[src/rtl/bank_arb_pkg.sv]
// Shared defaults and packed-slice helpers for the bank arbiter.
package bank_arb_pkg;

    localparam int unsigned NUM_REQ_DEF = 3;
    localparam int unsigned ADDR_W_DEF  = 7;
    localparam int unsigned DATA_W_DEF  = 128;

    function automatic int unsigned slice_lo(input int unsigned idx, input int unsigned width);
        return idx * width;
    endfunction

    function automatic int unsigned slice_hi(input int unsigned idx, input int unsigned width);
        return idx * width + width - 1;
    endfunction

    // Pointer width that stays legal for a single requester.
    function automatic int unsigned ptr_w(input int unsigned n);
        return (n > 1) ? $clog2(n) : 1;
    endfunction

endpackage

[src/rtl/bank_arbiter_rr_arb.sv]
// Round-robin arbiter: one-hot grant from a rotating priority pointer that
// advances past the winner only when the caller confirms the accept.
module rr_arb
    import bank_arb_pkg::*;
#(
    parameter int unsigned NUM_REQ = NUM_REQ_DEF
) (
    input  logic                          i_clk,
    input  logic                          i_reset,
    input  logic [NUM_REQ-1:0]            i_req,
    input  logic                          i_accept,
    output logic [NUM_REQ-1:0]            o_grant,
    output logic                          o_found,
    output logic [ptr_w(NUM_REQ)-1:0]     o_idx
);

    localparam int unsigned PTR_W = ptr_w(NUM_REQ);

    logic [PTR_W-1:0] r_ptr;
    logic [PTR_W-1:0] w_pos;

    always_comb begin
        o_grant = '0;
        o_found = 1'b0;
        o_idx   = '0;
        w_pos   = '0;
        for (int unsigned k = 0; k < NUM_REQ; k++) begin
            w_pos = PTR_W'((32'(r_ptr) + k) % NUM_REQ);
            if (!o_found && i_req[w_pos]) begin
                o_found        = 1'b1;
                o_grant[w_pos] = 1'b1;
                o_idx          = w_pos;
            end
        end
    end

    always_ff @(posedge i_clk) begin
        if (i_reset) begin
            r_ptr <= '0;
        end else if (i_accept) begin
            r_ptr <= (o_idx == PTR_W'(NUM_REQ - 1)) ? '0 : o_idx + 1'b1;
        end
    end

endmodule

[src/rtl/bank_arbiter.sv]
// Multi-requester front end for a single-port-per-direction memory bank:
// independent write and read round-robin arbiters with a same-address hazard guard.
module bank_arbiter
    import bank_arb_pkg::*;
#(
    parameter int unsigned NUM_REQ = NUM_REQ_DEF,
    parameter int unsigned ADDR_W  = ADDR_W_DEF,
    parameter int unsigned DATA_W  = DATA_W_DEF
) (
    input  logic                        vsi_clk,
    input  logic                        vsi_reset,
    input  logic [NUM_REQ-1:0]          vsi_req_valid,
    input  logic [NUM_REQ-1:0]          vsi_req_write,
    input  logic [NUM_REQ*ADDR_W-1:0]   vsi_req_addr,
    input  logic [NUM_REQ*DATA_W-1:0]   vsi_req_wdata,
    output logic [NUM_REQ-1:0]          vsi_req_ready,
    output logic [NUM_REQ-1:0]          vsi_rsp_valid,
    output logic [DATA_W-1:0]           vsi_rsp_data,
    output logic [DATA_W-1:0]           vsi_inputData,
    output logic [ADDR_W-1:0]           vsi_inputAddr,
    output logic                        vsi_inputChipSelect,
    output logic [ADDR_W-1:0]           vsi_outputAddr,
    output logic                        vsi_outputChipSelect,
    input  logic [DATA_W-1:0]           vsi_outputData
);

    localparam int unsigned PTR_W = ptr_w(NUM_REQ);

    logic                 w_run;
    logic [NUM_REQ-1:0]   w_wr_req;
    logic [NUM_REQ-1:0]   w_rd_req;
    logic [NUM_REQ-1:0]   w_wr_grant;
    logic [NUM_REQ-1:0]   w_rd_grant;
    logic                 w_wr_found;
    logic                 w_rd_found;
    logic [PTR_W-1:0]     w_wr_idx;
    logic [PTR_W-1:0]     w_rd_idx;
    logic [ADDR_W-1:0]    w_wr_addr;
    logic [DATA_W-1:0]    w_wr_data;
    logic [ADDR_W-1:0]    w_rd_addr;
    logic                 w_hazard;
    logic                 w_rd_accept;

    logic                 r_wr_cs;
    logic [ADDR_W-1:0]    r_wr_addr;
    logic [DATA_W-1:0]    r_wr_data;
    logic                 r_rd_cs;
    logic [ADDR_W-1:0]    r_rd_addr;
    logic [NUM_REQ-1:0]   r_rd_id;
    logic [NUM_REQ-1:0]   r_rsp_id;

    assign w_run    = ~vsi_reset;
    assign w_wr_req = vsi_req_valid & vsi_req_write & {NUM_REQ{w_run}};
    assign w_rd_req = vsi_req_valid & ~vsi_req_write & {NUM_REQ{w_run}};

    rr_arb #(
        .NUM_REQ (NUM_REQ)
    ) u_wr_arb (
        .i_clk    (vsi_clk),
        .i_reset  (vsi_reset),
        .i_req    (w_wr_req),
        .i_accept (w_wr_found),
        .o_grant  (w_wr_grant),
        .o_found  (w_wr_found),
        .o_idx    (w_wr_idx)
    );

    rr_arb #(
        .NUM_REQ (NUM_REQ)
    ) u_rd_arb (
        .i_clk    (vsi_clk),
        .i_reset  (vsi_reset),
        .i_req    (w_rd_req),
        .i_accept (w_rd_accept),
        .o_grant  (w_rd_grant),
        .o_found  (w_rd_found),
        .o_idx    (w_rd_idx)
    );

    assign w_wr_addr = vsi_req_addr[slice_lo(32'(w_wr_idx), ADDR_W) +: ADDR_W];
    assign w_wr_data = vsi_req_wdata[slice_lo(32'(w_wr_idx), DATA_W) +: DATA_W];
    assign w_rd_addr = vsi_req_addr[slice_lo(32'(w_rd_idx), ADDR_W) +: ADDR_W];

    // A read racing a same-address write waits so it observes the new data.
    assign w_hazard    = w_wr_found & w_rd_found & (w_wr_addr == w_rd_addr);
    assign w_rd_accept = w_rd_found & ~w_hazard;

    assign vsi_req_ready = w_wr_grant | (w_rd_grant & {NUM_REQ{~w_hazard}});

    always_ff @(posedge vsi_clk) begin
        if (vsi_reset) begin
            r_wr_cs   <= 1'b0;
            r_wr_addr <= '0;
            r_wr_data <= '0;
            r_rd_cs   <= 1'b0;
            r_rd_addr <= '0;
            r_rd_id   <= '0;
            r_rsp_id  <= '0;
        end else begin
            r_wr_cs <= w_wr_found;
            if (w_wr_found) begin
                r_wr_addr <= w_wr_addr;
                r_wr_data <= w_wr_data;
            end
            r_rd_cs <= w_rd_accept;
            if (w_rd_accept) begin
                r_rd_addr <= w_rd_addr;
            end
            // One-hot owner ID tracks the bank's one-cycle read latency.
            r_rd_id  <= w_rd_accept ? w_rd_grant : '0;
            r_rsp_id <= r_rd_id;
        end
    end

    // Outputs are forced quiet while reset is held, including its first cycle.
    assign vsi_inputChipSelect  = r_wr_cs & w_run;
    assign vsi_inputAddr        = w_run ? r_wr_addr : '0;
    assign vsi_inputData        = w_run ? r_wr_data : '0;
    assign vsi_outputChipSelect = r_rd_cs & w_run;
    assign vsi_outputAddr       = w_run ? r_rd_addr : '0;
    assign vsi_rsp_valid        = r_rsp_id & {NUM_REQ{w_run}};
    assign vsi_rsp_data         = (w_run && (|r_rsp_id)) ? vsi_outputData : '0;

endmodule
[config.mk]
export PLATFORM = ihp-sg13g2
export DESIGN_NAME = bank_arbiter
export DESIGN_NICKNAME = d
export VERILOG_FILES = /design/src/rtl/bank_arb_pkg.sv /design/src/rtl/bank_arbiter_rr_arb.sv /design/src/rtl/bank_arbiter.sv
export SDC_FILE = /design/constraint.sdc
export NUM_CORES = 1
export LEC_CHECK = 0
export ABC_CLOCK_PERIOD_IN_PS = 2700
export BUFFER_PORTS_ARGS = -buffer_cell sg13g2_buf_1
export CAP_MARGIN = 15
export CORE_AREA = 18 18 259 262
export CTS_BUF_LIST = sg13g2_buf_4 sg13g2_buf_8
export CTS_CLUSTER_DIAMETER = 150
export DETAILED_ROUTE_END_ITERATION = 7
export DIE_AREA = 0 0 277 280
export PLACE_DENSITY = 0.66
export RECOVER_POWER = 50
export SLEW_MARGIN = 5
export SYNTH_ARGS = -nofsm -noshare
export SYNTH_HDL_FRONTEND = slang
export SYNTH_SLANG_ARGS = --single-unit
[constraint.sdc]
create_clock -name vsi_clk -period 2.7 [get_ports vsi_clk]
set_clock_uncertainty 0.15 [all_clocks]
set_input_delay 0.135 -clock vsi_clk [delete_from_list [all_inputs] [get_ports vsi_clk]]
set_output_delay 0.135 -clock vsi_clk [all_outputs]
set_load 0.005 [all_outputs]
[ihp-sg13g2_excerpts/config.mk]
# Excerpt of ihp-sg13g2/config.mk
# A value set with ?= is a default, which the design's own settings replace.
export DONT_USE_CELLS += \
sg13g2_lgcp_1 \
sg13g2_sighold \
sg13g2_slgcp_1 \
sg13g2_dfrbp_2
export IO_PLACER_V ?= Metal2
export IO_PLACER_H ?= Metal3
export CORE_MARGIN ?= 17.5
export PLACE_DENSITY ?= 0.65
export MIN_ROUTING_LAYER    ?= Metal2
export MAX_ROUTING_LAYER    ?= Metal5
[ihp-sg13g2_excerpts/tech.lef]
# Excerpt of ihp-sg13g2/lef/sg13g2_tech.lef
LAYER Metal1
  TYPE ROUTING ;
  DIRECTION HORIZONTAL ;
  PITCH 0.42 ;
  WIDTH 0.16 ;
END Metal1
LAYER Metal2
  TYPE ROUTING ;
  DIRECTION VERTICAL ;
  PITCH 0.48 ;
  WIDTH 0.20 ;
END Metal2
LAYER Metal3
  TYPE ROUTING ;
  DIRECTION HORIZONTAL ;
  PITCH 0.42 ;
  WIDTH 0.20 ;
END Metal3
LAYER Metal4
  TYPE ROUTING ;
  DIRECTION VERTICAL ;
  PITCH 0.48 ;
  WIDTH 0.20 ;
END Metal4
LAYER Metal5
  TYPE ROUTING ;
  DIRECTION HORIZONTAL ;
  PITCH 0.42 ;
  WIDTH 0.20 ;
END Metal5
# Excerpt of ihp-sg13g2/lef/sg13g2_stdcell.lef
SITE CoreSite
  CLASS CORE ;
  SIZE 0.48 BY 3.78 ;
END CoreSite
[ihp-sg13g2_excerpts/setRC.tcl]
# Excerpt of ihp-sg13g2/setRC.tcl
# kohm/um and pF/um, for estimates until the routed wires are extracted.
set_layer_rc -layer Metal2 -resistance 2.53519E-03 -capacitance 1.69121E-04
set_layer_rc -layer Metal3 -resistance 1.54329E-03 -capacitance 1.82832E-04
set_layer_rc -layer Metal4 -resistance 6.31424E-04 -capacitance 1.66454E-04
set_layer_rc -layer Metal5 -resistance 6.84051E-04 -capacitance 8.57431E-05
set_wire_rc -signal -resistance 2.07259E-03 -capacitance 1.73072E-04
set_wire_rc -clock -resistance 2.48603E-03 -capacitance 1.44812E-04
[ihp-sg13g2_excerpts/cells.lib]
/* An excerpt, not the whole library; the values are those that the flow read. It holds, for a
   selection of cell families, the type with the most instances after synthesis (run 1). Some cells
   of the worst setup path after layout (run 1) are included. Some of that path's arcs have their
   delay table, with only the index points near the path's slews and loads. Of an arc's conditions,
   only those that set its delay on the path are kept. Other cells, attributes and tables are
   omitted. */
/* ihp-sg13g2/lib/sg13g2_stdcell_typ_1p20V_25C.lib */
library (sg13g2_stdcell_typ_1p20V_25C) {
  delay_model : table_lookup;
  capacitive_load_unit (1,pf);
  leakage_power_unit : "1pW";
  time_unit : "1ns";
  voltage_unit : "1V";
  nom_temperature : 25;
  nom_voltage : 1.2;
  operating_conditions (sg13g2_stdcell_typ_1p20V_25C) {
    process : 1;
    temperature : 25;
    voltage : 1.2;
  }
  lu_table_template (TIMING_DELAY_7x7ds1) {
    variable_1 : input_net_transition;
    variable_2 : total_output_net_capacitance;
  }
  cell (sg13g2_a21o_1) {
    area : 12.7008;
    cell_leakage_power : 158.296;
    pin (X) {
      direction : "output";
      function : "((A1*A2)+B1)";
      max_capacitance : 0.3;
    }
    pin (A1) {
      direction : "input";
      capacitance : 0.00271758;
      rise_capacitance : 0.00270998;
      fall_capacitance : 0.00272519;
    }
    pin (A2) {
      direction : "input";
      capacitance : 0.00280734;
      rise_capacitance : 0.00285139;
      fall_capacitance : 0.00276328;
    }
    pin (B1) {
      direction : "input";
      capacitance : 0.00263163;
      rise_capacitance : 0.00269596;
      fall_capacitance : 0.00256731;
    }
  }
  cell (sg13g2_a221oi_1) {
    area : 14.5152;
    pin (Y) {
      direction : "output";
      function : "!((A1*A2)+(B1*B2)+C1)";
      max_capacitance : 0.3;
      timing () {
        related_pin : "A2";
        timing_sense : negative_unate;
        timing_type : combinational;
        when : "(A1 * B1 * !B2 * !C1)";
        cell_rise (TIMING_DELAY_7x7ds1) {
          index_1 ("0.0186, 0.0966, 0.174");
          index_2 ("0.001, 0.0234, 0.039");
          values ( \
            "0.118621, 0.318279, 0.455509", \
            "0.148888, 0.349803, 0.48724", \
            "0.16945, 0.373222, 0.510878" \
          );
        }
      }
    }
    pin (A1) {
      direction : "input";
      capacitance : 0.00296655;
      rise_capacitance : 0.00294125;
      fall_capacitance : 0.00299185;
    }
    pin (A2) {
      direction : "input";
      capacitance : 0.00300247;
      rise_capacitance : 0.00305076;
      fall_capacitance : 0.00295419;
    }
    pin (B1) {
      direction : "input";
      capacitance : 0.00292453;
      rise_capacitance : 0.00291621;
      fall_capacitance : 0.00293285;
    }
    pin (B2) {
      direction : "input";
      capacitance : 0.00302059;
      rise_capacitance : 0.00308525;
      fall_capacitance : 0.00295594;
    }
    pin (C1) {
      direction : "input";
      capacitance : 0.0028559;
      rise_capacitance : 0.00293337;
      fall_capacitance : 0.00277843;
    }
  }
  cell (sg13g2_buf_2) {
    area : 9.072;
    pin (X) {
      direction : "output";
      function : "A";
      max_capacitance : 0.6;
      timing () {
        related_pin : "A";
        timing_sense : positive_unate;
        timing_type : combinational;
        cell_fall (TIMING_DELAY_7x7ds1) {
          index_1 ("0.0186, 0.0966");
          index_2 ("0.001, 0.0468");
          values ( \
            "0.0610477, 0.122568", \
            "0.0973287, 0.160149" \
          );
        }
      }
    }
    pin (A) {
      direction : "input";
      capacitance : 0.00261926;
      rise_capacitance : 0.002663;
      fall_capacitance : 0.00257552;
    }
  }
  cell (sg13g2_dfrbpq_1) {
    area : 48.9888;
    cell_leakage_power : 510.516;
    pin (Q) {
      direction : "output";
      function : "IQ";
      max_capacitance : 0.3;
    }
    pin (CLK) {
      direction : "input";
      capacitance : 0.00276968;
      rise_capacitance : 0.00296935;
      fall_capacitance : 0.00253673;
    }
    pin (D) {
      direction : "input";
      capacitance : 0.00141962;
      rise_capacitance : 0.00140953;
      fall_capacitance : 0.00142972;
    }
    pin (RESET_B) {
      direction : "input";
      capacitance : 0.00508666;
      rise_capacitance : 0.00509659;
      fall_capacitance : 0.00507838;
    }
    ff (IQ,IQN) {
      clear : "RESET_B'";
      clocked_on : "CLK";
      next_state : "D";
    }
  }
  cell (sg13g2_nand2_1) {
    area : 7.2576;
    pin (Y) {
      direction : "output";
      function : "!(A*B)";
      max_capacitance : 0.3;
      timing () {
        related_pin : "B";
        timing_sense : negative_unate;
        timing_type : combinational;
        cell_fall (TIMING_DELAY_7x7ds1) {
          index_1 ("0.0186, 0.0966, 0.174");
          index_2 ("0.001, 0.0234");
          values ( \
            "0.0350609, 0.128175", \
            "0.0596944, 0.16506", \
            "0.0739712, 0.196359" \
          );
        }
      }
    }
    pin (A) {
      direction : "input";
      capacitance : 0.00288593;
      rise_capacitance : 0.00292764;
      fall_capacitance : 0.00284422;
    }
    pin (B) {
      direction : "input";
      capacitance : 0.00297812;
      rise_capacitance : 0.00309603;
      fall_capacitance : 0.0028602;
    }
  }
  cell (sg13g2_nor2_1) {
    area : 7.2576;
    cell_leakage_power : 82.9235;
    pin (Y) {
      direction : "output";
      function : "!(A+B)";
      max_capacitance : 0.3;
      timing () {
        related_pin : "A";
        timing_sense : negative_unate;
        timing_type : combinational;
        cell_rise (TIMING_DELAY_7x7ds1) {
          index_1 ("0.0966, 0.174, 0.3294");
          index_2 ("0.001, 0.0234");
          values ( \
            "0.0656106, 0.20404", \
            "0.078468, 0.231196", \
            "0.0942048, 0.278964" \
          );
        }
      }
    }
    pin (A) {
      direction : "input";
      capacitance : 0.00304068;
      rise_capacitance : 0.00301218;
      fall_capacitance : 0.00306918;
    }
    pin (B) {
      direction : "input";
      capacitance : 0.00291906;
      rise_capacitance : 0.00299277;
      fall_capacitance : 0.00284534;
    }
  }
  cell (sg13g2_o21ai_1) {
    area : 9.072;
    pin (Y) {
      direction : "output";
      function : "!((A1+A2)*B1)";
      max_capacitance : 0.3;
      timing () {
        related_pin : "A2";
        timing_sense : negative_unate;
        timing_type : combinational;
        cell_rise (TIMING_DELAY_7x7ds1) {
          index_1 ("0.0186, 0.0966");
          index_2 ("0.001, 0.0234");
          values ( \
            "0.0584838, 0.216364", \
            "0.0878974, 0.251992" \
          );
        }
      }
    }
    pin (A1) {
      direction : "input";
      capacitance : 0.00337155;
      rise_capacitance : 0.00346418;
      fall_capacitance : 0.00327892;
    }
    pin (A2) {
      direction : "input";
      capacitance : 0.0033406;
      rise_capacitance : 0.00352754;
      fall_capacitance : 0.00315366;
    }
    pin (B1) {
      direction : "input";
      capacitance : 0.00320963;
      rise_capacitance : 0.00329962;
      fall_capacitance : 0.00311964;
    }
  }
  cell (sg13g2_xnor2_1) {
    area : 14.5152;
    pin (Y) {
      direction : "output";
      function : "!(A^B)";
      max_capacitance : 0.3;
      timing () {
        related_pin : "B";
        timing_sense : non_unate;
        timing_type : combinational;
        cell_rise (TIMING_DELAY_7x7ds1) {
          index_1 ("0.0966, 0.174, 0.3294");
          index_2 ("0.001, 0.0234");
          values ( \
            "0.0754391, 0.216223", \
            "0.0931871, 0.250497", \
            "0.117208, 0.310498" \
          );
        }
      }
    }
    pin (A) {
      direction : "input";
      capacitance : 0.00562179;
      rise_capacitance : 0.00565498;
      fall_capacitance : 0.0055886;
    }
    pin (B) {
      direction : "input";
      capacitance : 0.00508831;
      rise_capacitance : 0.00510961;
      fall_capacitance : 0.00506701;
    }
  }
}
Word level (Yosys, flattened, before mapping)
Cells that the tools add are included.
{ "word_totals": {"reg_bits": 154, "in_bits": 541, "output_inout_bits": 278, "elab_cells": 126} }
{ "classes": {"add_sub_neg": 6, "multipliers": 2, "div": 6, "n_lt_le_gt_ge": 12, "eq_ne": 3, "shifts": 3, "muxes": 48, "bitwise": 20, "n_reduce_logical": 17} }
{ "ops": {"columns": ["cell", "n"], "rows": [
  ["variable part select 384 x 10 -> 128 bit", 1],
  ["2-to-1 mux 128 bit", 2],
  ["remainder unit 32 x 2 -> 32 bit, second input constant", 4],
  ["remainder unit 2 x 2 -> 32 bit, second input constant", 2],
  ["variable part select 21 x 6 -> 7 bit", 2],
  ["bitwise AND 3 bit", 6],
  ["< comparator 2 x 3 -> 1 bit, second input constant", 6],
  ["2-to-1 mux 1 bit", 18],
  ["2-to-1 mux 3 bit", 6],
  ["2-to-1 mux 2 bit", 8],
  ["OR 3 bit", 5],
  ["2-to-1 mux 7 bit", 2],
  ["binary-select mux 1 bit (select 2 bit)", 6],
  ["demux 1 bit (select 2 bit)", 6],
  [">= comparator 2 x 1 -> 1 bit, second input constant", 6],
  ["logical AND 1 bit", 11],
  ["multiplier 2 x 3 -> 5 bit, second input constant", 2],
  ["equality test 7 bit", 1],
  ["adder 2 x 1 -> 3 bit, second input constant", 2],
  ["adder 2 x 2 -> 3 bit, second input constant", 2],
  ["bitwise AND 1 bit", 5],
  ["adder 2 x 1 -> 2 bit, second input constant", 2],
  ["equality test 2 bit, second input constant", 2],
  ["zero test 1 bit", 4],
  ["other kinds (4)", 6]
]} }

Depth between registers and ports, before layout
Gate-level depths: netlist (run 1).
{ "depth": {"depth_word": 20, "mapped_depth": 14, "depth_no_buf": 9} }

Modules after synthesis
A second synthesis (run 1) with hierarchy kept.
{ "hier_totals": {"hier_cells": 1356, "area_unflattened_um2": 19517.6} }
{ "modules_own_cells": {"columns": ["module", "instances", "cells_each", "area_per_inst_um2", "seq_area_each_um2"], "rows": [
  ["bank_arbiter", 1, 1298, 18842.6, 7348.3],
  ["rr_arb", 2, 29, 337.5, 98.0]
]} }

Worst setup path before layout (run 1)
No wires, ideal clock.
{ "synth_path": {"kind": "input to register", "startpoint": "input port vsi_reset", "endpoint": "register u_rd_arb.r_ptr[1]", "setup_time_ns": 0.138, "arrival_ns": 1.658, "required_time_ns": 2.412, "setup_slack_ns": 0.754, "cell_stages": 14, "path_buffers": 5, "cell_sequence": "buf_4 -> nand3b_1 -> buf_4 -> or2_1 -> buf_4 -> a21o_1 -> and2_1 -> buf_4 -> a221oi_1 -> xnor2_1 -> and4_1 -> a21oi_2 -> buf_8 -> a221oi_1"} }
{ "synth_via": {"elab_chain_cells": 17, "word_cells_on_any_way": 47, "cone_classes": "1 x add/sub; 2 x mul; 2 x eq/ne; 2 x shift; 25 x mux; 7 x bitwise; 8 x reduce/logical"} }
{ "synth_lines": {"columns": ["element", "line", "rtl"], "rows": [
  ["start, declared", "bank_arbiter.sv:11", "input logic vsi_reset,"],
  ["inverter 1 bit", "bank_arbiter.sv:52", "assign w_run = ~vsi_reset;"],
  ["bitwise AND 3 bit (on tied branches)", "bank_arbiter.sv:53, bank_arbiter.sv:54", null],
  ["binary-select mux 1 bit (select 2 bit)", "bank_arbiter_rr_arb.sv:29", "if (!o_found && i_req[w_pos]) begin"],
  ["2-to-1 mux 1 bit (not written as such)", "bank_arbiter_rr_arb.sv:29", null],
  ["2-to-1 mux 1 bit", "bank_arbiter_rr_arb.sv:29", null],
  ["zero test 1 bit", "bank_arbiter_rr_arb.sv:29", null],
  ["logical AND 1 bit", "bank_arbiter_rr_arb.sv:29", null],
  ["2-to-1 mux 1 bit", "bank_arbiter_rr_arb.sv:29", null],
  ["zero test 1 bit", "bank_arbiter_rr_arb.sv:29", null],
  ["logical AND 1 bit", "bank_arbiter_rr_arb.sv:29", null],
  ["2-to-1 mux 2 bit", "bank_arbiter_rr_arb.sv:29", null],
  ["multiplier 2 x 3 -> 5 bit", "bank_arb_pkg.sv:9", "return idx * width;"],
  ["variable part select 21 x 6 -> 7 bit (on tied branches)", "bank_arbiter.sv:80, bank_arbiter.sv:82", null],
  ["equality test 7 bit", "bank_arbiter.sv:85", "assign w_hazard = w_wr_found & w_rd_found & (w_wr_addr == w_rd_addr);"],
  ["bitwise AND 1 bit", "bank_arbiter.sv:85", null],
  ["inverter 1 bit", "bank_arbiter.sv:86", "assign w_rd_accept = w_rd_found & ~w_hazard;"],
  ["bitwise AND 1 bit", "bank_arbiter.sv:86", null],
  ["end signal, assigned", "bank_arbiter_rr_arb.sv:41", "r_ptr <= (o_idx == PTR_W'(NUM_REQ - 1)) ? '0 : o_idx + 1'b1;"],
  ["end, declared", "bank_arbiter_rr_arb.sv:19", "logic [PTR_W-1:0] r_ptr;"]
]} }
Several ways; a longest one is shown, not always the timed one. The select of a mux whose other input is x is not followed.
A chain may end at the register's enable or synchronous reset.

Worst setup path in the final report (run 1)
{ "layout_path": {"startpoint": "register u_rd_arb.r_ptr[0]", "endpoint": "register u_rd_arb.r_ptr[0]"} }
{ "layout_via": {"elab_chain_cells": 16, "word_cells_on_any_way": 31, "cone_classes": "3 x add/sub; 1 x mul; 3 x div; 2 x eq/ne; 1 x shift; 13 x mux; 4 x bitwise; 4 x reduce/logical"} }
{ "layout_lines": {"columns": ["element"], "rows": [
  ["branches (longest 16 deep; another with remainder unit 32 x 2 -> 32 bit)"]
]} }
Several ways; the timed one is not identified. The select of a mux whose other input is x is not followed.

The excerpt's cells in the synthesized netlist (run 1)
{ "synth_cells_by_type": {"columns": ["cell_type", "n", "total_area_um2"], "rows": [
  ["nor2_1", 409, 2968.4],
  ["dfrbpq_1", 154, 7544.3],
  ["a21o_1", 135, 1714.6],
  ["nand2_1", 13, 94.3],
  ["a221oi_1", 8, 116.1],
  ["o21ai_1", 8, 72.6],
  ["xnor2_1", 7, 101.6],
  ["buf_2", 3, 27.2],
  ["other types (23)", 633, 5977.9],
  ["total", 1370, 18617.0]
]} }

Cell delays on the worst setup path of the routed design (run 1)
Loads are pin plus wire capacitance. Wire resistance can move a delay away from a plain table lookup.
{ "layout_path_start": {"kind": "register to register", "launch_clock_arrival_ns": 0.3004} }
{ "layout_arcs": {"columns": ["cell_type", "pins", "edges", "wire_delay_in_ns", "in_slew_ns", "output_load_pF", "cell_delay_ns", "t_out_ns"], "rows": [
  ["dfrbpq_1", "CLK -> Q", "rise -> fall", 0.0000, 0.0248, 0.0231, 0.2112, 0.5116],
  ["buf_1", "A -> X", "fall -> fall", 0.0005, 0.0773, 0.0333, 0.1556, 0.6676],
  ["nor2_1", "A -> Y", "fall -> rise", 0.0001, 0.1087, 0.0073, 0.1074, 0.7751],
  ["nand2_1", "B -> Y", "rise -> fall", 0.0000, 0.0882, 0.0084, 0.0914, 0.8665],
  ["nand2_1", "B -> Y", "fall -> rise", 0.0001, 0.0769, 0.0078, 0.0689, 0.9355],
  ["a21oi_2", "A2 -> Y", "rise -> fall", 0.0000, 0.0532, 0.0206, 0.0964, 1.0319],
  ["buf_1", "A -> X", "fall -> fall", 0.0001, 0.0958, 0.0214, 0.1366, 1.1686],
  ["a221oi_1", "A2 -> Y", "fall -> rise", 0.0003, 0.0752, 0.0146, 0.2621, 1.4310],
  ["xnor2_1", "B -> Y", "rise -> rise", 0.0002, 0.2401, 0.0086, 0.1621, 1.5932],
  ["nand4_1", "C -> Y", "rise -> fall", 0.0001, 0.1290, 0.0038, 0.1355, 1.7288],
  ["buf_2", "A -> X", "fall -> fall", 0.0000, 0.0933, 0.0192, 0.1206, 1.8494],
  ["buf_1", "A -> X", "fall -> fall", 0.0001, 0.0428, 0.0070, 0.0777, 1.9272],
  ["buf_1", "A -> X", "fall -> fall", 0.0001, 0.0313, 0.0035, 0.0642, 1.9915],
  ["buf_1", "A -> X", "fall -> fall", 0.0000, 0.0214, 0.0051, 0.0639, 2.0554],
  ["buf_1", "A -> X", "fall -> fall", 0.0000, 0.0253, 0.0042, 0.0635, 2.1190],
  ["buf_1", "A -> X", "fall -> fall", 0.0000, 0.0232, 0.0036, 0.0610, 2.1800],
  ["buf_1", "A -> X", "fall -> fall", 0.0000, 0.0213, 0.0032, 0.0594, 2.2394],
  ["buf_1", "A -> X", "fall -> fall", 0.0000, 0.0204, 0.0032, 0.0588, 2.2982],
  ["buf_1", "A -> X", "fall -> fall", 0.0000, 0.0202, 0.0046, 0.0622, 2.3604],
  ["o21ai_1", "A2 -> Y", "fall -> rise", 0.0001, 0.0240, 0.0134, 0.1483, 2.5088],
  ["o21ai_1", "B1 -> Y", "rise -> fall", 0.0002, 0.1753, 0.0016, 0.0665, 2.5754]
]} }
{ "layout_capture": {"arrival_ns": 2.5754, "required_time_ns": 2.7282, "setup_slack_ns": 0.1528} }

==> metrics.log, run 1 <==
[metrics] largest voltage drop on the vdd net: 0.00566 V
[metrics] RD Place Congestion: 0.760
[metrics] number of non-filler instances in the completed layout: 2719
[metrics] Sw Pwr: 1.42 mW
[metrics] run status: finished with violations
[metrics] final worst path period need: 2.55 ns
[metrics] type of the setup path with the least slack: register to register
[metrics] CP peak stage delay: 0.26 ns
[metrics] number of routed nets with antenna violations: 0
[metrics] fillcell total: 3347
[metrics] CTS clock-pin slew for the worst setup and hold paths: 0.03 ns
[metrics] clock sink count: 154
[metrics] die outline area: 0.0776 mm^2
[metrics] portion of the post-synthesis area used by sequential elements: 0.405
[metrics] leakage: 1870 nW
[metrics] Synth Instances: 1370
[metrics] # rows: 64
[metrics] critical path required time: 2.73 ns
[metrics] Chip Height: 280 um
[metrics] slew of the pin with the lowest slew margin: 0.440 ns
[metrics] commonest cells after routing, fill and taps aside: 996 x sg13g2_buf_1, 409 x sg13g2_nor2_1, 255 x sg13g2_dlygate4sd3_1
[metrics] total track usage: 0.139
[metrics] Combinational Power Share: 0.206
[metrics] DR vias/cell: 5.49
[metrics] Reg2Reg Launch Point: u_rd_arb.r_ptr[0]
[metrics] Clock Power Share: 0.298
[metrics] crit path DAT: 2.58 ns
[metrics] share of the clock period used by the worst path after layout: 0.943
[metrics] drt total wl: 85300 um
[metrics] Slew Limit Fails: 0
[metrics] largest net degree at the start of global routing: 17
[metrics] main flop type after synthesis: sg13g2_dfrbpq_1
[metrics] Final Hold Fails: 0
[metrics] Syn Std Cell Area: 0.0186 mm^2
[metrics] most common cell after layout, fill and taps aside: sg13g2_buf_1
[metrics] signed area change from the synthesized netlist to the final layout: 69.4%
[metrics] DP HPWL: 71300 um
[metrics] normalized max-slew margin: 0.825
[metrics] number of optimization iterations in the first detailed-route pass: 5
[metrics] RSZ-0062 raised after global routing: false
[metrics] initial antenna violation count: 0
[metrics] Worst setup EP type: register
[metrics] type of the tightest min-delay check: input port to register
[metrics] Worst Min Path Start: vsi_req_wdata[128]
[metrics] Antenna Cells: 0
[metrics] DRC violation count after routing: 0
[metrics] # Taps: 0
[metrics] starting DRC count in detailed routing: 1266
[metrics] Final Net Count: 3256
[metrics] share of cells above drive strength 1: 0.0232
[metrics] area of the multi-input gates: 0.0100 mm^2
[metrics] total via count in the routed design: 14932
[metrics] source of the critical timing path: u_rd_arb.r_ptr[0]
[metrics] Worst Setup Start Kind: register
[metrics] core area: 0.0582 mm^2
[metrics] Max Fanout on Critical Path: 7
[metrics] instance count after placement with tap cells included: 2395
[metrics] sum of overflow across all layers after global routing: 0
[metrics] most used cell, CP: sg13g2_buf_1
[metrics] clock buffer count from CTS: 49
[metrics] power per cell area: 221 mW/mm^2
[metrics] failing checks: fanout limit
[metrics] Critical Path, Cell by Cell: buf_1, nor2_1, nand2_1, nand2_1, a21oi_2, buf_1, a221oi_1, xnor2_1, nand4_1, buf_2, buf_1, buf_1, buf_1, buf_1, buf_1, buf_1, buf_1, buf_1, o21ai_1, o21ai_1
[metrics] boundary pin count: 819
[metrics] switching power as a share of total power: 0.204
[metrics] internal power summed over all cells: 5.53 mW
[metrics] maximum level of the CTS H-tree: 5
[metrics] port bufs: 818
[metrics] cell at the root of the clock tree: sg13g2_buf_8
[metrics] via count of the first global-routing pass: 14705
[metrics] Die W: 277 um
[metrics] clock latency on the worst-skew pair: 0.30 ns
[metrics] final setup violation count: 0
[metrics] Yosys warning count: 1
[metrics] setup TNS after final layout: 0 ns
[metrics] sequential group share of total power: 0.496
[metrics] initial standard-cell utilization of the core: 0.320
[metrics] Post-Synthesis Mean Instance Area: 13.6 um^2
[metrics] first-pass GRT wire length: 120000 um
[metrics] TritonCTS clock tree: done
[metrics] Synth cell types: 31
[metrics] sequential cell area in the final layout: 0.00754 mm^2
[metrics] number of maximum-capacitance violations: 0
[metrics] WL/cell: 31.4 um
[metrics] Peak Freq: 0.393 GHz
[metrics] flop and latch count out of synthesis: 154
[metrics] pins over their fanout limit: 1
[metrics] clk buf depth: 3
[metrics] cell type of the slowest stage on the worst timing path: sg13g2_a221oi_1
## worst max-delay path, delay by kind of cell (launching register included)
kind / cells / cell delay, ns
XOR/XNOR: 1 / 0.16
flip-flops: 1 / 0.21
buffers and inverters: 11 / 0.92
AO/OA/AOI/OAI: 4 / 0.58
AND/OR/NAND/NOR: 4 / 0.41
## cells by family (layout without fill, tap and decap cells)
| kind of cell | count (synthesis) | after routing | synth area share |
|---|---|---|---|
| other cells | 1 | 154 | 0.000390 |
| buf+inv | 137 | 1333 | 0.0555 |
| compound gates | 184 | 184 | 0.120 |
| xor+xnor | 7 | 7 | 0.00546 |
| simple gates | 873 | 873 | 0.400 |
| mux | 14 | 14 | 0.0136 |
| flops | 154 | 154 | 0.405 |
## metal layers
layer,GRT usage,routed length (um),vias up
Metal5,0.00169,395,-
Metal4,0.0397,9840,41
Metal3,0.205,35900,837
Metal2,0.327,39100,6838
Metal1,-,-,7216
## area by class of cell
type                            instances  share of cell area
Timing Repair Buffer                 1262               0.367
Multi-Input combinational cell       1078               0.318
Sequential cell                       154               0.239
Clock buffer                           49              0.0367
Tie cell                              154              0.0354
Inverter                               16             0.00276
Clock inverter                          6             0.00104
## sequential cells by signal, summed over array words and instances, names as in the netlist
| name | flops |
|---|---|
| r_wr_cs | 1 |
| u_wr_arb.r_ptr | 2 |
| u_rd_arb.r_ptr | 2 |
| r_rd_id | 3 |
| r_rd_addr | 7 |
| r_rd_cs | 1 |
| r_rsp_id | 3 |
| r_wr_addr | 7 |
| r_wr_data | 128 |
## cell usage after synthesis, types with 11 or more instances
cell	number	area [um^2]
sg13g2_nand3_1	11	99.8
sg13g2_inv_1	16	87.1
sg13g2_a21oi_1	17	154
sg13g2_buf_1	112	813
sg13g2_mux2_1	14	254
sg13g2_nor4_1	129	1400
sg13g2_nor2b_1	159	1440
sg13g2_dfrbpq_1	154	7540
sg13g2_nand2_1	13	94.3
sg13g2_a21o_1	135	1710
sg13g2_nor2_1	409	2970
sg13g2_a22oi_1	14	152
sg13g2_and2_1	130	1180
## power by group through the flow
stage,logic [mW],registers [mW],clock network [mW]
after floorplan,0.596,3.46,0
after global placement,1.11,3.47,0
after detailed placement,1.12,3.47,0
after CTS,1.41,3.45,2.11
after global routing,1.56,3.46,2.22
final,1.44,3.45,2.07
## path summary, 6_finish.rpt
kind                        to  slack (ns)  cells past startpoint
max          u_rd_arb.r_ptr[0]        0.15                     20
min               r_wr_data[0]        0.02                      4
max reg2reg  u_rd_arb.r_ptr[0]        0.15                     20
min reg2reg        r_rsp_id[1]        0.10                      1
## per-stage QoR
stage          utilization  hold WS (ns)  setup slack [ns]  total power [mW]  instance area [um^2]
6_report             0.542        0.0156             0.153              6.96                 31500
5_1_grt              0.542       0.00547           0.00953              7.24                 31500
4_1_cts              0.540       0.00304             0.133              6.97                 31400
3_5_place_dp         0.448         0.100             0.266              4.59                 26100
3_3_place_gp         0.448        0.0983             0.397              4.58                 26100
2_1_floorplan            -        0.0964             0.754              4.06                 19700
## repair_timing
item                       in CTS  in global routing
hold buffers                  255                  0
gates resized for setup         0                  1
hold endpoints to repair      128                  0
setup buffers                   0                 14
setup endpoints to repair       0                  3
Power figures use the tool's default switching activity.
==> inputs of run 2 (changes only) <==
--- a/config.mk
+++ b/config.mk
@@ -8,14 +8,15 @@
 export ABC_CLOCK_PERIOD_IN_PS = 2700
 export BUFFER_PORTS_ARGS = -buffer_cell sg13g2_buf_1
 export CAP_MARGIN = 15
-export CORE_AREA = 18 18 259 262
+export CORE_AREA = 20 20 260 263
 export CTS_BUF_LIST = sg13g2_buf_4 sg13g2_buf_8
 export CTS_CLUSTER_DIAMETER = 150
 export DETAILED_ROUTE_END_ITERATION = 7
-export DIE_AREA = 0 0 277 280
-export PLACE_DENSITY = 0.66
+export DIE_AREA = 0 0 280 283
+export PLACE_DENSITY = 0.68
 export RECOVER_POWER = 50
 export SLEW_MARGIN = 5
 export SYNTH_ARGS = -nofsm -noshare
 export SYNTH_HDL_FRONTEND = slang
+export SYNTH_HIERARCHICAL = 1
 export SYNTH_SLANG_ARGS = --single-unit
==> metrics.log, run 2 <==
[metrics] boundary pin count: 819 (unchanged)
[metrics] commonest cells after routing, fill and taps aside: 999 x sg13g2_buf_1, 155 x sg13g2_nor2b_1, 154 x sg13g2_dfrbpq_1, 154 x sg13g2_tiehi, 150 x sg13g2_nor2_1
[metrics] fillcell total: 3300 (-1.4%)
[metrics] wire length on Metal2: 36700 um (-6.2%)
[metrics] Final Net Count: 3095 (-4.9%)
[metrics] WHS Path Cells: 5 (+1)
[metrics] number of buffers and inverters on the critical path: 4 (-7)
[metrics] cells on worst reg2reg path: 13 (-35%)
[metrics] portion of the post-synthesis area used by sequential elements: 0.387 (-0.0187)
[metrics] Max Fanout on Critical Path: 8 (+1)
[metrics] via count of the first global-routing pass: 14163 (-3.7%)
[metrics] drt total wl: 78700 um (-7.7%)
[metrics] Final Hold Fails: 0 (unchanged)
[metrics] Syn Std Cell Area: 0.0195 mm^2 (+4.9%)
[metrics] Critical Path, Cell by Cell: dlygate4sd3_1, buf_1, and3_1, a21oi_1, nor2_1, nor2_2, buf_2, mux2_1, a22oi_1, xor2_1, nor4_2, nand3_1, a21o_1, buf_1
[metrics] Die W: 280 um (+1.1%)
[metrics] largest net degree at the start of global routing: 17 (unchanged)
[metrics] share of cells above drive strength 1: 0.0258 (+0.00263)
[metrics] power per cell area: 222 mW/mm^2 (+0.46%)
[metrics] final setup violation count: 0 (unchanged)
[metrics] DR vias/cell: 5.51 (+0.27%)
[metrics] CTS clock-pin slew for the worst setup and hold paths: 0.02 ns (about the same)
[metrics] pins over their fanout limit: 1 (unchanged)
[metrics] core area: 0.0570 mm^2 (-2.0%)
[metrics] share of the synthesized area in the top cell type: 0.387 (-0.0187)
[metrics] most frequent cell after synthesis: sg13g2_nor2b_1
[metrics] cell at the root of the clock tree: sg13g2_buf_8
[metrics] Chip Height: 283 um (+1.1%)
[metrics] starting DRC count in detailed routing: 1090 (-14%)
[metrics] DRC violation count after routing: 0 (unchanged)
[metrics] first-pass GRT wire length: 111000 um (-7.5%)
[metrics] number of optimization iterations in the first detailed-route pass: 4 (-1)
[metrics] largest cells by area after synthesis: sg13g2_dfrbpq_1 39%, sg13g2_mux2_1 14%, sg13g2_a22oi_1 7.9%, sg13g2_nor2b_1 7.2%, sg13g2_o21ai_1 6.6%
[metrics] worst hold path endpoint: r_wr_data[119]
[metrics] Worst Setup Start Kind: input port
[metrics] # Taps: 0 (unchanged)
[metrics] Clock Power Share: 0.312 (+0.014)
[metrics] Combinational Power Share: 0.176 (-0.030)
[metrics] RSZ-0062 raised after global routing: false
[metrics] failing checks: fanout limit
[metrics] RD Place Congestion: 0.672 (-12%)
[metrics] Metal4 wire len: 4570 um (-54%)
[metrics] Reg2Reg Launch Point: u_wr_arb/r_ptr[1]
[metrics] clock sink count: 154 (unchanged)
[metrics] final worst path period need: 2.54 ns (-0.00520 ns)
[metrics] clock buffer count from CTS: 49 (unchanged)
[metrics] capturing point of the worst reg2reg path: r_wr_data[80]
[metrics] area leader, netlist: sg13g2_dfrbpq_1
[metrics] initial standard-cell utilization of the core: 0.342 (+0.0223)
[metrics] type of the setup path with the least slack: input port to output port
[metrics] cell type of the slowest stage on the worst timing path: sg13g2_dlygate4sd3_1
[metrics] Sw Pwr: 1.38 mW (-3.1%)
[metrics] leakage: 1860 nW (-0.23%)
[metrics] type of the tightest min-delay check: input port to register
[metrics] sequential group share of total power: 0.511 (+0.015)
[metrics] Slew Limit Fails: 0 (unchanged)
[metrics] normalized max-slew margin: 0.897 (+0.0729)
[metrics] Antenna Cells: 0 (unchanged)
[metrics] clk buf depth: 3 (unchanged)
[metrics] Worst setup EP type: output port
[metrics] register-to-register setup slack: 0.29 ns (+0.14 ns)
[metrics] cell family with the largest share of critical-path delay: buffers and inverters
[metrics] maximum level of the CTS H-tree: 5 (unchanged)
[metrics] Yosys warning count: 5 (+4)
[metrics] Worst Min Path Start: vsi_req_wdata[375]
[metrics] initial antenna violation count: 0 (unchanged)
[metrics] flop and latch count out of synthesis: 154 (unchanged)
[metrics] Peak Freq: 0.393 GHz (+0.20%)
[metrics] critical path required time: 2.41 ns (-0.32 ns)
[metrics] switching power as a share of total power: 0.207 (+0.00289)
[metrics] # rows: 63 (-1.6%)
[metrics] Final Total Pwr: 6.65 mW (-4.4%)
[metrics] sum of overflow across all layers after global routing: 0 (unchanged)
[metrics] number of flip-flops in the largest register: 128 (unchanged)
[metrics] most common cell after layout, fill and taps aside: sg13g2_buf_1
[metrics] run status: finished with violations
[metrics] TritonCTS clock tree: done
[metrics] WL/cell: 30.8 um (-1.9%)
[metrics] Post-Synthesis Mean Instance Area: 14.4 um^2 (+5.9%)
[metrics] main flop type after synthesis: sg13g2_dfrbpq_1
[metrics] Synth cell types: 32 (+3.2%)
[metrics] commonest cells in the netlist: 155 x sg13g2_nor2b_1, 154 x sg13g2_dfrbpq_1, 151 x sg13g2_nor2_1
[metrics] total track usage: 0.124 (-0.0150)
[metrics] largest voltage drop on the vdd net: 0.00769 V (+36%)
[metrics] DP HPWL: 65700 um (-7.8%)
[metrics] number of maximum-capacitance violations: 0 (unchanged)
[metrics] CP peak stage delay: 0.37 ns (+0.11 ns)
[metrics] largest registers ranked by flip-flop count: r_wr_data (128), r_rd_addr (7), r_wr_addr (7)
[metrics] port bufs: 818 (unchanged)
[metrics] number of routed nets with antenna violations: 0 (unchanged)
[metrics] setup TNS after final layout: 0 ns (unchanged)
[metrics] Synth Instances: 1356 (-1.0%)
[metrics] crit path DAT: 2.26 ns (-0.32 ns)
[metrics] slew of the pin with the lowest slew margin: 0.257 ns (-0.183 ns)
[metrics] share of the clock period used by the worst path after layout: 0.941 (-0.00193)
[metrics] die outline area: 0.0792 mm^2 (+2.2%)
[metrics] total via count in the routed design: 14086 (-5.7%)
[metrics] register ranked first by flip-flop count: r_wr_data
[metrics] post-layout util: 0.526 (-0.0160)
[metrics] routed wl Metal3: 37400 um (+4.0%)
[metrics] signed area change from the synthesized netlist to the final layout: 53.7%
[metrics] clock latency on the worst-skew pair: 0.31 ns (about the same)
[metrics] internal power summed over all cells: 5.27 mW (-4.8%)
[metrics] most used cell, CP: sg13g2_buf_1
run 2: cell types whose count changed after synthesis, moves of 13 or more:
cell            change
sg13g2_nor2_1     -258
sg13g2_mux2_1     +135
sg13g2_o21ai_1    +133
sg13g2_a21o_1     -130
sg13g2_nor4_1     -129
sg13g2_a22oi_1    +128
sg13g2_nand2_1    +128
sg13g2_a21oi_1     -13
run 2: repair_timing:
item / 4_1_cts / 5_1_grt
endpoints found under the setup margin: 0 / 11
hold endpoints to repair: 120 / 1
resized for setup: 0 / 4
setup buffers: 0 / 0
hold buffers: 120 / 1
run 2: per-layer routing:
layer / GRT usage / vias up / share of wire
Metal4: 0.00924 / 12 / 0.058
Metal2: 0.288 / 6546 / 0.47
Metal3: 0.206 / 568 / 0.47
Metal5: 0.000263 / - / 0.00079
Metal1: - / 6960 / -
run 2: how the worst max path moves through the flow:
stage	end	slack (ns)	cells after the start	from
2_1_floorplan	u_rd_arb/r_ptr[1]	0.18	21	vsi_reset
3_3_place_gp	r_wr_data[72]	0.12	16	vsi_reset
3_5_place_dp	r_wr_data[72]	0.02	16	vsi_reset
4_1_cts	vsi_req_ready[1]	0.009	14	vsi_req_write[0]
5_1_grt	vsi_req_ready[1]	0.03	14	vsi_req_write[0]
6_report	vsi_req_ready[2]	0.16	14	vsi_req_write[0]
run 2: layout make-up:
class,instances,area [um^2],area share
clock inverters,6,32.7,0.00109
flip-flops and latches,154,7540,0.251
repair buffers,1127,9300,0.310
clock buffers,49,1160,0.0385
inverters,16,87.1,0.00290
multi-input cells,1052,10800,0.359
tie cells,154,1120,0.0372
run 2: cells by family after synthesis:
kind of cell / count (synthesis) / share of synthesized area
mux: 149 / 0.139
compound gates: 295 / 0.152
simple gates: 601 / 0.256
flops: 154 / 0.387
xor+xnor: 7 / 0.00521
buf+inv: 147 / 0.0613
other cells: 3 / 0.00112
run 2: worst register-to-register path: cells and delay by family (launching register included):
| family | cells | stage delay [ns] |
|---|---|---|
| buffers and inverters | 5 | 1.01 |
| AO/OA/AOI/OAI | 4 | 0.39 |
| flip-flops | 1 | 0.22 |
| AND/OR/NAND/NOR | 4 | 0.49 |
run 2: per-stage QoR:
| stage | cells | setup WS, ns | instance area, um^2 | hold WS [ns] |
|---|---|---|---|---|
| 2_1_floorplan | 1507 | 0.183 | 20600 | 0.0964 |
| 3_3_place_gp | 2382 | 0.119 | 26800 | 0.102 |
| 3_5_place_dp | 2382 | 0.0226 | 26800 | 0.105 |
| 4_1_cts | 2557 | 0.00911 | 30000 | 0.000984 |
| 5_1_grt | 2558 | 0.0328 | 30000 | 0.0191 |
| 6_report | 2558 | 0.158 | 30000 | 0.0226 |
run 2: power groups by stage:
stage | Sequential (mW) | Combinational [mW] | Clock, mW
2_1_floorplan | 3.40 | 0.625 | 0
3_3_place_gp | 3.42 | 1.02 | 0
3_5_place_dp | 3.43 | 1.04 | 0
4_1_cts | 3.40 | 1.15 | 2.12
5_1_grt | 3.41 | 1.29 | 2.22
6_report | 3.40 | 1.17 | 2.08
==> inputs of run 3 (changes only) <==
--- a/config.mk
+++ b/config.mk
@@ -5,6 +5,7 @@
 export SDC_FILE = /design/constraint.sdc
 export NUM_CORES = 1
 export LEC_CHECK = 0
+export ABC_AREA = 1
 export ABC_CLOCK_PERIOD_IN_PS = 2700
 export BUFFER_PORTS_ARGS = -buffer_cell sg13g2_buf_1
 export CAP_MARGIN = 15
@@ -13,8 +14,9 @@
 export CTS_CLUSTER_DIAMETER = 150
 export DETAILED_ROUTE_END_ITERATION = 7
 export DIE_AREA = 0 0 280 283
-export PLACE_DENSITY = 0.68
+export PLACE_DENSITY = 0.7
 export RECOVER_POWER = 50
+export SKIP_CTS_REPAIR_TIMING = 1
 export SLEW_MARGIN = 5
 export SYNTH_ARGS = -nofsm -noshare
 export SYNTH_HDL_FRONTEND = slang
==> metrics.log, run 3 <==
[metrics] power per cell area: 339 mW/mm^2 (+53%)
[metrics] largest cells by area after synthesis: sg13g2_dfrbpq_1 36%, sg13g2_nand2b_1 11%, sg13g2_a221oi_1 9.0%, sg13g2_nor2_1 6.6%, sg13g2_nor2b_1 6.6%
[metrics] largest voltage drop on the vdd net: 0.00425 V (-45%)
[metrics] Slew Limit Fails: 0 (unchanged)
[metrics] largest registers ranked by flip-flop count: r_wr_data (128), r_rd_addr (7), r_wr_addr (7)
[metrics] signed area change from the synthesized netlist to the final layout: 68.5%
[metrics] total via count in the routed design: 17630 (+25%)
[metrics] Antenna Cells: 0 (unchanged)
[metrics] register ranked first by flip-flop count: r_wr_data
[metrics] Synth Instances: 1651 (+22%)
[metrics] most common cell after layout, fill and taps aside: sg13g2_buf_1
[metrics] normalized max-slew margin: 0.861 (-0.0368)
[metrics] core area: 0.0570 mm^2 (unchanged)
[metrics] Final Total Pwr: 11.8 mW (+77%)
[metrics] cell at the root of the clock tree: sg13g2_buf_8
[metrics] TritonCTS clock tree: done
[metrics] Clock Power Share: 0.177 (-0.135)
[metrics] initial antenna violation count: 0 (unchanged)
[metrics] internal power summed over all cells: 7.88 mW (+50%)
[metrics] Combinational Power Share: 0.440 (+0.264)
[metrics] total placed instance area: 0.0282 mm^2 (+4.9%)
[metrics] switching power as a share of total power: 0.332 (+0.125)
[metrics] via count of the first global-routing pass: 14483 (+2.3%)
[metrics] number of routed nets with antenna violations: 0 (unchanged)
[metrics] Sw Pwr: 3.92 mW (+180%)
[metrics] Syn Std Cell Area: 0.0207 mm^2 (+5.9%)
[metrics] starting DRC count in detailed routing: 1639 (+50%)
[metrics] Post-Synthesis Mean Instance Area: 12.5 um^2 (-13%)
[metrics] share of cells above drive strength 1: 0.0380 (+0.0121)
[metrics] maximum level of the CTS H-tree: 5 (unchanged)
[metrics] Metal4 wire len: 12400 um (+170%)
[metrics] # rows: 63 (unchanged)
[metrics] share of the clock period used by the worst path after layout: 0.971 (+0.0300)
[metrics] DP HPWL: 77700 um (+18%)
[metrics] run status: finished with violations
[metrics] first-pass GRT wire length: 120000 um (+8.0%)
[metrics] clock latency on the worst-skew pair: 0.31 ns (about the same)
[metrics] Peak Freq: 0.381 GHz (-3.1%)
[metrics] Max Fanout on Critical Path: 8 (unchanged)
[metrics] number of non-filler instances in the completed layout: 3083 (+21%)
[metrics] Yosys warning count: 5 (unchanged)
[metrics] drt total wl: 98800 um (+26%)
[metrics] pins over their fanout limit: 1 (unchanged)
[metrics] boundary pin count: 819 (unchanged)
[metrics] routed wl Metal3: 38000 um (+1.6%)
[metrics] Final Hold Fails: 0 (unchanged)
[metrics] clk buf depth: 3 (unchanged)
[metrics] # Taps: 0 (unchanged)
[metrics] clock buffer count from CTS: 49 (unchanged)
[metrics] final std cell area, no fill: 0.0348 mm^2 (+16%)
[metrics] area leader, netlist: sg13g2_dfrbpq_1
[metrics] final setup violation count: 0 (unchanged)
[metrics] clock sink count: 154 (unchanged)
[metrics] total track usage: 0.137 (+0.0128)
[metrics] most frequent cell after synthesis: sg13g2_nand2b_1
[metrics] type of the setup path with the least slack: register to register
[metrics] WL/cell: 32.0 um (+4.2%)
[metrics] type of the tightest min-delay check: input port to register
[metrics] portion of the post-synthesis area used by sequential elements: 0.365 (-0.0216)
[metrics] die outline area: 0.0792 mm^2 (unchanged)
[metrics] number of optimization iterations in the first detailed-route pass: 5 (+1)
[metrics] fillcell total: 3051 (-7.5%)
[metrics] port bufs: 818 (unchanged)
[metrics] main flop type after synthesis: sg13g2_dfrbpq_1
[metrics] Die W: 280 um (unchanged)
[metrics] DRC violation count after routing: 0 (unchanged)
[metrics] Worst setup EP type: register
[metrics] crit path DAT: 2.65 ns (+0.39 ns)
[metrics] initial standard-cell utilization of the core: 0.362 (+0.0201)
[metrics] Final Net Count: 3620 (+17%)
[metrics] Chip Height: 283 um (unchanged)
[metrics] DR vias/cell: 5.72 (+3.8%)
[metrics] sequential group share of total power: 0.384 (-0.127)
[metrics] slew of the pin with the lowest slew margin: 0.349 ns (+0.0923 ns)
[metrics] number of flip-flops in the largest register: 128 (unchanged)
[metrics] post-layout util: 0.611 (+0.0846)
[metrics] final worst path period need: 2.62 ns (+0.0809 ns)
[metrics] instance count after placement with tap cells included: 2692 (+13%)
[metrics] Worst Setup Start Kind: register
[metrics] commonest cells in the netlist: 261 x sg13g2_nand2b_1, 188 x sg13g2_nor2_1, 186 x sg13g2_inv_1
[metrics] RD Place Congestion: 0.661 (-1.7%)
[metrics] critical path required time: 2.73 ns (+0.32 ns)
[metrics] CTS clock-pin slew for the worst setup and hold paths: 0.03 ns (about the same)
[metrics] setup TNS after final layout: 0 ns (unchanged)
[metrics] flop and latch count out of synthesis: 154 (unchanged)
[metrics] Synth cell types: 31 (-3.1%)
[metrics] failing checks: fanout limit
[metrics] sum of overflow across all layers after global routing: 0 (unchanged)
[metrics] wire length on Metal2: 48400 um (+32%)
[metrics] share of the synthesized area in the top cell type: 0.365 (-0.0216)
[metrics] commonest cells after routing, fill and taps aside: 1019 x sg13g2_buf_1, 329 x sg13g2_dlygate4sd3_1, 261 x sg13g2_nand2b_1
[metrics] leakage: 1650 nW (-12%)
[metrics] number of maximum-capacitance violations: 0 (unchanged)
[metrics] largest net degree at the start of global routing: 17 (unchanged)
run 3: cell count changes after synthesis, sizes merged, moves of 129 or more:
cell / delta
a21oi: +139
a22oi: -135
and2: -129
inv: +177
mux2: -149
nand2b: +260
nand3: +140
o21ai: -139
run 3: cell families (layout without fill, tap and decap cells):
logic type                after synthesis  in the layout  share of synthesized area
and+or+nand+nor                       871            871                      0.362
buffers and inverters                 334           1615                      0.107
AOI/OAI and AO/OA                     285            285                      0.161
other                                   3            154                    0.00105
DFF                                   154            154                      0.365
xor gates and xnor gates                4              4                    0.00281
run 3: final timing paths:
check                                  startpoint       endpoint  slack [ns]  cells after the start
worst min-delay path             vsi_req_addr[15]   r_wr_addr[1]        0.02                      5
worst max-delay path            u_wr_arb/r_ptr[0]  r_wr_data[22]        0.08                     19
worst min register to register         r_rd_id[2]    r_rsp_id[2]        0.11                      1
worst max register to register  u_wr_arb/r_ptr[0]  r_wr_data[22]        0.08                     19
run 3: metal layers:
metal,GRT usage,vias to the layer above,part of all wire
Metal5,0,-,0.0011
Metal3,0.197,1324,0.38
Metal2,0.350,8056,0.49
Metal4,0.0151,27,0.13
Metal1,-,8223,-
run 3: area by class of cell:
cell class                      count  area [um^2]  area share
Timing Repair Buffer             1367        13000       0.373
Multi-Input combinational cell   1160        10900       0.313
Tie cell                          154         1120      0.0321
Clock inverter                      6         32.7    0.000938
Sequential cell                   154         7550       0.217
Clock buffer                       49         1160      0.0332
Inverter                          193         1080      0.0309
run 3: stage by stage:
stage               worst slack (ns)  hold WS [ns]
finish                        0.0771        0.0221
detailed placement          -0.00737         0.102
floorplan                      0.338        0.0964
CTS                         -0.00395        -0.132
global placement               0.175        0.0984
global route                  -0.128      -0.00696
run 3: critical path, cell delays in order (launching register included):
cell	delay, ns
sg13g2_dfrbpq_2	0.21
sg13g2_inv_1	0.08
sg13g2_nand2_2	0.05
sg13g2_nor2_1	0.05
sg13g2_nor2_1	0.09
sg13g2_nand2_2	0.09
sg13g2_buf_1	0.10
sg13g2_nand2_1	0.05
sg13g2_nor2_1	0.04
sg13g2_nor2_1	0.10
sg13g2_nand2_2	0.07
sg13g2_buf_4	0.10
sg13g2_buf_1	0.10
sg13g2_buf_2	0.15
sg13g2_buf_2	0.15
sg13g2_buf_1	0.16
sg13g2_nand2b_1	0.07
sg13g2_nand3_1	0.11
sg13g2_a221oi_1	0.17
sg13g2_dlygate4sd3_1	0.41
run 3: power by group through the flow:
stage	Clock, mW	Sequential [mW]	Combinational (mW)
global route	2.21	4.57	5.67
floorplan	0	4.50	2.77
finish	2.08	4.53	5.19
global placement	0	4.53	4.28
CTS	2.11	4.52	4.39
detailed placement	0	4.55	4.37
